$ cat src/rtl/regfile_pkg.sv
// Shared types and helpers for the multi-port register file.
package regfile_pkg;

    typedef enum logic [0:0] {
        RF_IDLE  = 1'b0,
        RF_CLEAR = 1'b1
    } rf_state_e;

    // Address width for a register count; usable in parameter defaults.
    function automatic int rf_clog2(input int n);
        int r;
        r = 0;
        while ((1 << r) < n) begin
            r = r + 1;
        end
        return r;
    endfunction

endpackage

$ cat src/rtl/regfile_scoreboard.sv
// Per-register busy scoreboard: bulk clear beats issue, issue beats write-clear.
module regfile_scoreboard
    import regfile_pkg::*;
#(
    parameter int NREGS    = 8,
    parameter int AW       = rf_clog2(NREGS),
    parameter int ZERO_REG = 0
) (
    input  logic             clk,
    input  logic             rst_n,
    input  logic             clr_v,
    input  logic [AW-1:0]    clr_idx,
    input  logic             wr_a_v,
    input  logic [AW-1:0]    wr_a_addr,
    input  logic             wr_m_v,
    input  logic [AW-1:0]    wr_m_addr,
    input  logic             iss_v,
    input  logic [AW-1:0]    iss_a,
    output logic [NREGS-1:0] busy
);

    logic [NREGS-1:0] busy_r;
    logic [NREGS-1:0] busy_nxt_s;
    logic             iss_ok_s;

    // Issues are dropped while clearing and, with a zero register, to r0.
    always_comb begin
        iss_ok_s = iss_v && !clr_v && !((ZERO_REG != 0) && (iss_a == {AW{1'b0}}));
    end

    // Next busy vector, evaluated bit by bit with the priority chain.
    always_comb begin
        busy_nxt_s = busy_r;
        for (int i = 0; i < NREGS; i++) begin
            if (((ZERO_REG != 0) && (i == 0)) || (clr_v && (clr_idx == AW'(i)))) begin
                busy_nxt_s[i] = 1'b0;
            end else if (iss_ok_s && (iss_a == AW'(i))) begin
                busy_nxt_s[i] = 1'b1;
            end else if ((wr_a_v && (wr_a_addr == AW'(i))) || (wr_m_v && (wr_m_addr == AW'(i)))) begin
                busy_nxt_s[i] = 1'b0;
            end else begin
                busy_nxt_s[i] = busy_r[i];
            end
        end
    end

    // Busy state register.
    always_ff @(posedge clk or negedge rst_n) begin
        if (!rst_n) begin
            busy_r <= {NREGS{1'b0}};
        end else begin
            busy_r <= busy_nxt_s;
        end
    end

    assign busy = busy_r;

endmodule

$ cat src/rtl/regfile_mp.sv
// Parametrised multi-port register file with data/move write ports,
// optional bypass and zero register, busy scoreboard and bulk-clear engine.
module regfile_mp
    import regfile_pkg::*;
#(
    parameter int DATA_W   = 8,
    parameter int NREGS    = 8,
    parameter int AW       = rf_clog2(NREGS),
    parameter int NRD      = 2,
    parameter int BYPASS   = 1,
    parameter int ZERO_REG = 0
) (
    input  logic                       clk,
    input  logic                       reset_n,
    input  logic [NRD-1:0][AW-1:0]     ra,
    output logic [NRD-1:0][DATA_W-1:0] rd,
    output logic [NRD-1:0]             rd_busy,
    input  logic                       we_a,
    input  logic [AW-1:0]              wa_a,
    input  logic [DATA_W-1:0]          wd_a,
    input  logic                       we_m,
    input  logic [AW-1:0]              wa_m,
    input  logic [AW-1:0]              ms_m,
    input  logic                       iss_v,
    input  logic [AW-1:0]              iss_a,
    input  logic                       clr_req,
    output logic                       clr_busy,
    output logic                       clr_done,
    output logic [NREGS-1:0]           busy
);

    localparam logic [AW-1:0] LAST_IDX = AW'(NREGS - 1);

    logic [DATA_W-1:0] rf_r [NREGS];
    rf_state_e         state_r;
    rf_state_e         state_nxt_s;
    logic [AW-1:0]     idx_r;
    logic [AW-1:0]     idx_nxt_s;
    logic              clearing_s;
    logic              a_ok_s;
    logic              m_ok_s;
    logic [NREGS-1:0]  busy_s;

    // Legal commits; port A wins a same-address collision with the move port.
    always_comb begin
        clearing_s = (state_r == RF_CLEAR);
        a_ok_s     = we_a && !clearing_s && !((ZERO_REG != 0) && (wa_a == {AW{1'b0}}));
        m_ok_s     = we_m && !clearing_s && !((ZERO_REG != 0) && (wa_m == {AW{1'b0}}))
                     && !(a_ok_s && (wa_a == wa_m));
    end

    // Clear engine next-state: one register per cycle, index wraps to zero.
    always_comb begin
        state_nxt_s = state_r;
        idx_nxt_s   = idx_r;
        case (state_r)
            RF_IDLE: begin
                if (clr_req) begin
                    state_nxt_s = RF_CLEAR;
                    idx_nxt_s   = {AW{1'b0}};
                end else begin
                    state_nxt_s = RF_IDLE;
                end
            end
            RF_CLEAR: begin
                idx_nxt_s = idx_r + AW'(1);
                if (idx_r == LAST_IDX) begin
                    state_nxt_s = RF_IDLE;
                end else begin
                    state_nxt_s = RF_CLEAR;
                end
            end
            default: begin
                state_nxt_s = RF_IDLE;
                idx_nxt_s   = {AW{1'b0}};
            end
        endcase
    end

    // Clear engine state and index registers.
    always_ff @(posedge clk or negedge reset_n) begin
        if (!reset_n) begin
            state_r <= RF_IDLE;
            idx_r   <= {AW{1'b0}};
        end else begin
            state_r <= state_nxt_s;
            idx_r   <= idx_nxt_s;
        end
    end

    assign clr_busy = clearing_s;
    assign clr_done = clearing_s && (idx_r == LAST_IDX);

    // Data array; the move source is the pre-edge value of rf[ms_m].
    always_ff @(posedge clk or negedge reset_n) begin
        if (!reset_n) begin
            for (int i = 0; i < NREGS; i++) begin
                rf_r[i] <= {DATA_W{1'b0}};
            end
        end else if (clearing_s) begin
            rf_r[idx_r] <= {DATA_W{1'b0}};
        end else begin
            if (m_ok_s) begin
                rf_r[wa_m] <= rf_r[ms_m];
            end
            if (a_ok_s) begin
                rf_r[wa_a] <= wd_a;
            end
        end
    end

    regfile_scoreboard #(
        .NREGS    (NREGS),
        .AW       (AW),
        .ZERO_REG (ZERO_REG)
    ) u_scoreboard (
        .clk       (clk),
        .rst_n     (reset_n),
        .clr_v     (clearing_s),
        .clr_idx   (idx_r),
        .wr_a_v    (a_ok_s),
        .wr_a_addr (wa_a),
        .wr_m_v    (m_ok_s),
        .wr_m_addr (wa_m),
        .iss_v     (iss_v),
        .iss_a     (iss_a),
        .busy      (busy_s)
    );

    assign busy = busy_s;

    // Combinational read ports; a_ok_s is already low during a clear.
    always_comb begin
        for (int i = 0; i < NRD; i++) begin
            if ((ZERO_REG != 0) && (ra[i] == {AW{1'b0}})) begin
                rd[i]      = {DATA_W{1'b0}};
                rd_busy[i] = 1'b0;
            end else if ((BYPASS != 0) && a_ok_s && (wa_a == ra[i])) begin
                rd[i]      = wd_a;
                rd_busy[i] = 1'b0;
            end else begin
                rd[i]      = rf_r[ra[i]];
                rd_busy[i] = busy_s[ra[i]];
            end
        end
    end

endmodule

$ cat config.mk
export PLATFORM = ihp-sg13g2
export DESIGN_NAME = regfile_mp
export DESIGN_NICKNAME = d
export VERILOG_FILES = /design/src/rtl/regfile_pkg.sv /design/src/rtl/regfile_scoreboard.sv /design/src/rtl/regfile_mp.sv
export SDC_FILE = /design/constraint.sdc
export NUM_CORES = 1
export LEC_CHECK = 0
export ABC_AREA = 1
export BUFFER_PORTS_ARGS = -buffer_cell sg13g2_buf_4
export CORE_ASPECT_RATIO = 1.2
export CORE_UTILIZATION = 35
export DETAILED_ROUTE_END_ITERATION = 8
export PLACE_DENSITY_LB_ADDON = 0.15
export SYNTH_ARGS = -nofsm -noshare
export SYNTH_HDL_FRONTEND = slang
export SYNTH_HIERARCHICAL = 1
export SYNTH_SLANG_ARGS = --single-unit
$ cat constraint.sdc
create_clock -name clk -period 2.41 [get_ports clk]
set_input_delay 0.241 -clock clk [delete_from_list [all_inputs] [get_ports clk]]
set_output_delay 0.241 -clock clk [all_outputs]
set_load 0.02 [all_outputs]
; ---- After elaboration in Yosys (flattened, before gate mapping)
; Index checks and enable logic that the tools add are counted.
; Widths: inputs -> output; s select.
[word_totals]
ff_bits = 76
inputBits = 32
out_inout_bits = 28
elab_cells = 193
[op_classes]
addsub = 1
n_lt_le_gt_ge = 11
n_eq_ne = 32
n_mux = 58
bitwise_logic = 9
reduce_logical = 64
[op_table]
columns = cell, count
row1 = $mux 64, 4
row2 = $bwmux 64, 2
row3 = $mux 8, 11
row4 = $bmux 8 s3, 3
row5 = $demux 8 s3, 3
row6 = $and 64x64->64, 1
row7 = $not 64->64, 1
row8 = $eq 3x3->1 const B, 16
row9 = $logic_and 1x1->1, 42
row10 = $mux 1, 30
row11 = $eq 3x2->1 const B, 8
row12 = $ge 4x4->1 const B, 6
row13 = $not 3->4, 6
row14 = $reduce_bool 3->1, 8
row15 = $eq 3x1->1 const B, 4
row16 = $logic_not 3->1, 4
row17 = $lt 4x1->1 const B, 3
row18 = $eq 3x3->1, 3
row19 = $logic_or 1x1->1, 8
row20 = $lt 3x4->1 const B, 2
row21 = $bmux 1 s3, 2
row22 = $pmux 3 s2, 1
row23 = $add 3x1->3 const B, 1
row24 = $mux 3, 1
row25 = other kinds (4), 5

; ---- Longest topological paths before layout
; Gate-level depths: netlist (run 1).
[depth]
ltp_word = 11
mapped_depth = 12
mapped_depth_nobuf = 10

; ---- Cells and area by module
; Netlist (run 1), hierarchy kept.
[by_module_without_submodules]
columns = module, instances, cells_each, area_each_um2, seq_area_each_um2
row1 = regfile_mp, 1, 1097, 11947.2, 3331.2
row2 = regfile_scoreboard, 1, 108, 1173.9, 391.9

; ---- Least setup slack after synthesis (run 1)
; OpenSTA, ideal clock, no wires.
[synth_path]
kind = register to output
start = reg state_r, in the netlist clr_busy
end = out rd[0] in the netlist's numbering
t_arrival_ns = 1.158
required_ns = 2.169
setup_slack_ns = 1.011
stages_incl_launch_ff = 9
cell_sequence = dfrbpq_1 buf_8 nor2_2 inv_2 nor3_1 nand3_1 buf_4 buf_2 o21ai_1
[synth_lines]
columns = item, line
row1 = from (decl), regfile_mp.sv:35  ; rf_state_e state_r;
row2 = from (signal assigned), regfile_mp.sv:86  ; state_r <= state_nxt_s;
row3 = to (decl), regfile_mp.sv:16  ; output logic [NRD-1:0][DATA_W-1:0] rd,

==> impl_metrics.yaml, run 1 <==
status:
  status: "complete, but fails checks"
  violations: "fanout limit"
floorplanning:
  die_w_um: 212
  die_area_um2: 52300
  rows: 55
  die_y_um: 247
  initial_core_util_pct: 35.8
  core-area_um2: 36600
  taps: 0
  pin_count: 60
sta:
  worst_pin_slew_ps: 655
  finalClockSkew_ps: 11.8
  finalSetupTns_ps: 0
  rsz0062_at_grt: "false"
  setup_viol: 0
  hold_viol: 0
  layout_min_cycle_time_ps: 1960
  min_period_over_period_pct: 81.1
  slew_viol_final: 0
  drv_fanout: 1
  fin_ws_ps: 455
  slew_headroom_pct: 73.9
  maxClockFrequency_ghz: 0.511
routing:
  drc_errors: 0
  ant_nets: 0
  wl_metal3_mm: 17.7
  dr_total_vias: 8511
  first_pass_iters: 5
  via_per_inst: 6.47
  wl_per_cell_um: 29.7
  wirelength_mm: 39.0
  drt_iter0_drc: 593
  metal4_length_mm: 2.42
  metal2_length_mm: 18.7
pwr:
  cellInternalPower_mw: 3.98
  pwr-share-comb_pct: 31.5
  cellPowerDensity_nw_per_um2: 407
  peakVddDrop_uv: 50300
  p_clk_share_pct: 24.5
  seq_power_share_pct: 43.9
  switching_share_pct: 33.5
  power_leakage_nw: 1410
  switchingPower_mw: 2.01
finish:
  layout.cells.non_filler: 1315
  nNetsFinal: 1345
  final_cell_mix: "nand2_1 (349), nand3_1 (180), a21oi_1 (136), inv_1 (103)"
  drive_gt1_share_pct: 10.1
  syn_to_final_growth_pct: 12.2
  post-route-util_pct: 40.2
  layout_commonest_cell: "nand2_1"
  antenna_cells: 0
synthesis:
  syn_inst: 1205
  ys_warn_count: 4
  ys_ff_latch: 76
  synth_cell_type_count: 25
  yosysSeqAreaShare_pct: 28.4
  syn_nets: 1237
  avgSynthCellArea_um2: 10.9
  syn_area_um2: 13100
critical_path:
  end_kind: "output port"
  startpoint_type: "register"
  worstPathRequired_ps: 2170
  critical_path.max_fanout: 7
  crit_arrival_ps: 1710
  critPathKind: "reg -> out"
cts:
  cts_tree: "done"
  clkSinkCount: 76
  clk_latency_ps: 310
  cts_setup_buffers: 0
  cts_made_buffers: 17
  clk_pin_slew_worst_paths_ps: 30
  cts_resized: 0
  clk_path_buf_depth: 2
  root_buffer: "buf_8"
  htreeDepth: 4
  cts_hold_buf: 0
place:
  placedCellCount: 1294
  dp_hpwl_mm: 31.8
  dp_slack_ps: 576
  gp_congestion: 0.514
  io_buffer_count: 59
grt:
  grt_max_degree: 17
  overflow: 0
  grt_pass1_vias: 8214
  antenna_found_initial: 0
  grt_pass1_wl_mm: 58.5
  grt_use_total_pct: 9.93
job:
  maxCapViolCount: 0
min_path:
  worstHoldPathType: "in -> reg"
[sequential cells by signal, summed over array words and instances, names as in the netlist]
name and flops:
clr_busy 1, u_scoreboard/busy 8, idx_r 3, rf_r 64
[per-layer routing]
metal   track usage, %  share of wire, %  up-vias
Metal1               -                 -     4212
Metal2            23.7                48     3959
Metal3            16.2                45      324
Metal4           0.445               6.2       16
Metal5           0.127              0.68        -
[cell type report]
type | instances | area, um2
fill | 2505 | 21900
multi-input combinational | 930 | 7830
sequential | 76 | 3720
timing repair buffer | 170 | 1700
clock buffer | 17 | 749
inverter | 118 | 699
clock inverter | 4 | 21.8
[critical path: stages, from the launching register on]
cell and delay [ps]:
dfrbpq_1 220, nor2_2 180, inv_2 90, nor3_1 100
nand3_1 310, buf_2 220, nand3_1 90, o21ai_1 90
buf_4 110
[through the flow]
step	area, um2	power (mW)	hold WS (ps)
floorplan	13100	3.77	282
global placement	14000	4.53	296
CTS	14700	6.01	84.0
detailed placement	14000	4.52	298
finish	14700	5.99	127
global route	14700	6.34	104
[final timing paths]
| check | from | cells past startpoint | slack, ps | to |
|---|---|---|---|---|
| worst min-delay path | iss_a[0] | 3 | 130 | u_scoreboard/busy[5]$_DFFE_PN0P_ |
| min in group asynchronous | reset_n | 1 | 160 | rf_r[42]$_DFF_PN0_ |
| worst max register to register | clr_busy$_DFF_PN0_ | 8 | 680 | rf_r[9]$_DFF_PN0_ |
| worst min register to register | rf_r[24]$_DFF_PN0_ | 2 | 310 | rf_r[24]$_DFF_PN0_ |
| max in group asynchronous | reset_n | 4 | 1620 | rf_r[46]$_DFF_PN0_ |
| worst max-delay path | clr_busy$_DFF_PN0_ | 8 | 450 | rd[13] |
[power by group through the flow]
stage | Sequential [mW] | Combinational, mW | Clock [mW]
after floorplan | 2.54 | 1.23 | 0
after global placement | 2.65 | 1.88 | 0
after detailed placement | 2.65 | 1.87 | 0
after CTS | 2.64 | 1.88 | 1.49
after global routing | 2.68 | 2.12 | 1.53
final | 2.63 | 1.89 | 1.47
[Yosys cell counts]
library cell / count / area [um2]
o21ai_1: 99 / 898
buf_4: 14 / 203
a22oi_1: 17 / 184
buf_8: 8 / 189
xnor2_1: 6 / 87.1
nand4_1: 7 / 76.2
nor3_1: 5 / 45.4
nand2_2: 17 / 185
xor2_1: 2 / 29.0
a21oi_1: 136 / 1230
nand3_1: 180 / 1630
buf_1: 34 / 247
a21oi_2: 1 / 14.5
nand2b_1: 15 / 136
nor2b_1: 14 / 127
dfrbpq_1: 76 / 3720
nor2_2: 5 / 54.4
inv_4: 6 / 65.3
buf_2: 25 / 227
nor2_1: 72 / 523
nor3_2: 3 / 49.0
nand2_1: 349 / 2530
inv_1: 99 / 539
nand3b_1: 2 / 25.4
inv_2: 13 / 94.3
[cell families (layout without fill, tap and decap cells)]
family / after synthesis / in the layout / synth area share [%]
flops: 76 / 76 / 28.4
buf+inv: 199 / 309 / 11.9
compound gates: 253 / 253 / 17.8
simple gates: 669 / 669 / 41.1
xor+xnor: 8 / 8 / 0.885
(Power assumes the default switching activity.)
==> run 2: changes to the inputs <==
clock period = 1.6 ns   (was 2.41 ns; I/O delays follow)
==> run 2 against run 1 <==
The flow still finishes with violations (fanout limit). Flip-flop and latch count is the same. Utilization grew 1.3 points. Wire length grew 3.4%. Clock skew shrank 5.4 ps. Non-clock buffer count grew 44. Sequential power grew 51%. Critical endpoint is now rd[9].
==> impl_metrics.yaml, run 2 (synthesis results as in run 1) <==
place:
  placedCellCount: 1327
  io_buffer_count: 59
  dp_hpwl_mm: 32.6
  gp_congestion: 0.498
  post_dp_cell_area_um2: 14200
cts:
  clk_path_buf_depth: 2
  cts_tree: "done"
  clkSinkCount: 76
  htreeDepth: 4
  root_buffer: "buf_8"
  clk_pin_slew_worst_paths_ps: 30
  clk_latency_ps: 310
  cts_made_buffers: 17
  cts_hold_buf: 0
routing:
  wirelength_mm: 40.3
  via_per_inst: 6.39
  wl_per_cell_um: 29.7
  ant_nets: 0
  first_pass_iters: 5
  dr_total_vias: 8683
  drt_iter0_drc: 623
  drc_errors: 0
pwr:
  peakVddDrop_uv: 14600
  cellPowerDensity_nw_per_um2: 598
  power_mw: 9.08
  power_leakage_nw: 1390
finish:
  syn_to_final_growth_pct: 15.8
  layout_commonest_cell: "nand2_1"
  nFillCells: 2479
  drive_gt1_share_pct: 11.8
  final_cell_mix: "nand2_1 (349), nand3_1 (180), a21oi_1 (136), buf_1 (118), inv_1 (103)"
  nNetsFinal: 1389
  top_register: "rf_r"
  finalInstanceArea_um2: 15200
  antenna_cells: 0
  layout.cells.non_filler: 1359
  largest_reg_flops: 64
critical_path:
  critPathKind: "reg -> out"
  r2r_end: "rf_r[28]$_DFF_PN0_"
  rr_worst_depth: 10
  startpoint_type: "register"
  critical_path.max_fanout: 7
  worstPathRequired_ps: 1440
  crit_arrival_ps: 1370
  r2r_start: "clr_busy$_DFF_PN0_"
  rrSetupSlack_ps: 100
  end_kind: "output port"
grt:
  grt_use_total_pct: 10.3
  grt_pass1_vias: 8382
  grt_pass1_wl_mm: 60.2
  grt_max_degree: 17
  overflow: 0
  antenna_found_initial: 0
floorplanning:
  die_w_um: 212
  die_area_um2: 52300
  core-area_um2: 36600
  die_y_um: 247
  rows: 55
  pin_count: 60
  taps: 0
  initial_core_util_pct: 35.8
sta:
  finalClockSkew_ps: 6.38
  slew_headroom_pct: 77.2
  rsz0062_at_grt: "true"
  layout_min_cycle_time_ps: 1530
  min_period_over_period_pct: 95.9
  worst_pin_slew_ps: 572
  setup_viol: 0
  slew_viol_final: 0
  hold_viol: 0
  drv_fanout: 1
  maxClockFrequency_ghz: 0.652
status:
  violations: "fanout limit"
  status: "complete, but fails checks"
min_path:
  min_from: "iss_a[0]"
  worstHoldPathType: "in -> reg"
  min_to: "u_scoreboard/busy[3]$_DFFE_PN0P_"
  hold_depth: 3
job:
  maxCapViolCount: 0
## run 2: how the worst max path moves through the flow
stage                  startpoint                  to
6_report       clr_busy$_DFF_PN0_               rd[9]
5_1_grt        clr_busy$_DFF_PN0_               rd[1]
4_1_cts        clr_busy$_DFF_PN0_               rd[1]
3_5_place_dp              wa_a[1]  rf_r[30]$_DFF_PN0_
3_3_place_gp              wa_m[1]   rf_r[2]$_DFF_PN0_
2_1_floorplan  clr_busy$_DFF_PN0_               rd[0]
## run 2: routing by layer
layer	wire length, um	track usage, %
Metal5	24	0
Metal3	18600	16.9
Metal2	18800	24.4
Metal4	2870	0.638
## run 2: what timing repair did
action	CTS	global route
pin swaps	3	7
hold endpoints to repair	0	0
setup buffers	3	8
endpoints found under the setup margin	14	32
gates resized for setup	6	8
## run 2: final cells by class
class | instances | area, um2 | share of cell area, %
inverter | 118 | 699 | 4.60
sequential | 76 | 3720 | 24.5
timing repair buffer | 214 | 2150 | 14.1
multi-input combinational | 930 | 7850 | 51.7
clock inverter | 4 | 21.8 | 0.143
clock buffer | 17 | 749 | 4.93
## run 2: where the power goes
| group | switching [mW] | total (mW) | internal, mW |
|---|---|---|---|
| registers | 0.482 | 3.96 | 3.48 |
| logic | 1.86 | 2.91 | 1.05 |
| clock network | 0.703 | 2.21 | 1.51 |
| total | 3.04 | 9.08 | 6.04 |
## run 2: metrics by stage
step	hold WS, ps	utilization (%)	setup slack [ps]	TNS [ps]
detailed placement	303	38.9	15.6	0
global route	27.2	41.5	-47.2	-256
finish	39.8	41.5	66.1	0
global placement	295	38.9	87.6	0
floorplan	257	-	282	0
CTS	24.4	41.1	23.1	0
## run 2: critical path: stages, from the launching register on
cell	delay [ps]
dfrbpq_2	180
nor2_2	100
inv_2	70
nor3_2	80
nand3_1	90
buf_4	120
buf_2	100
nand3_1	60
o21ai_1	130
buf_4	140
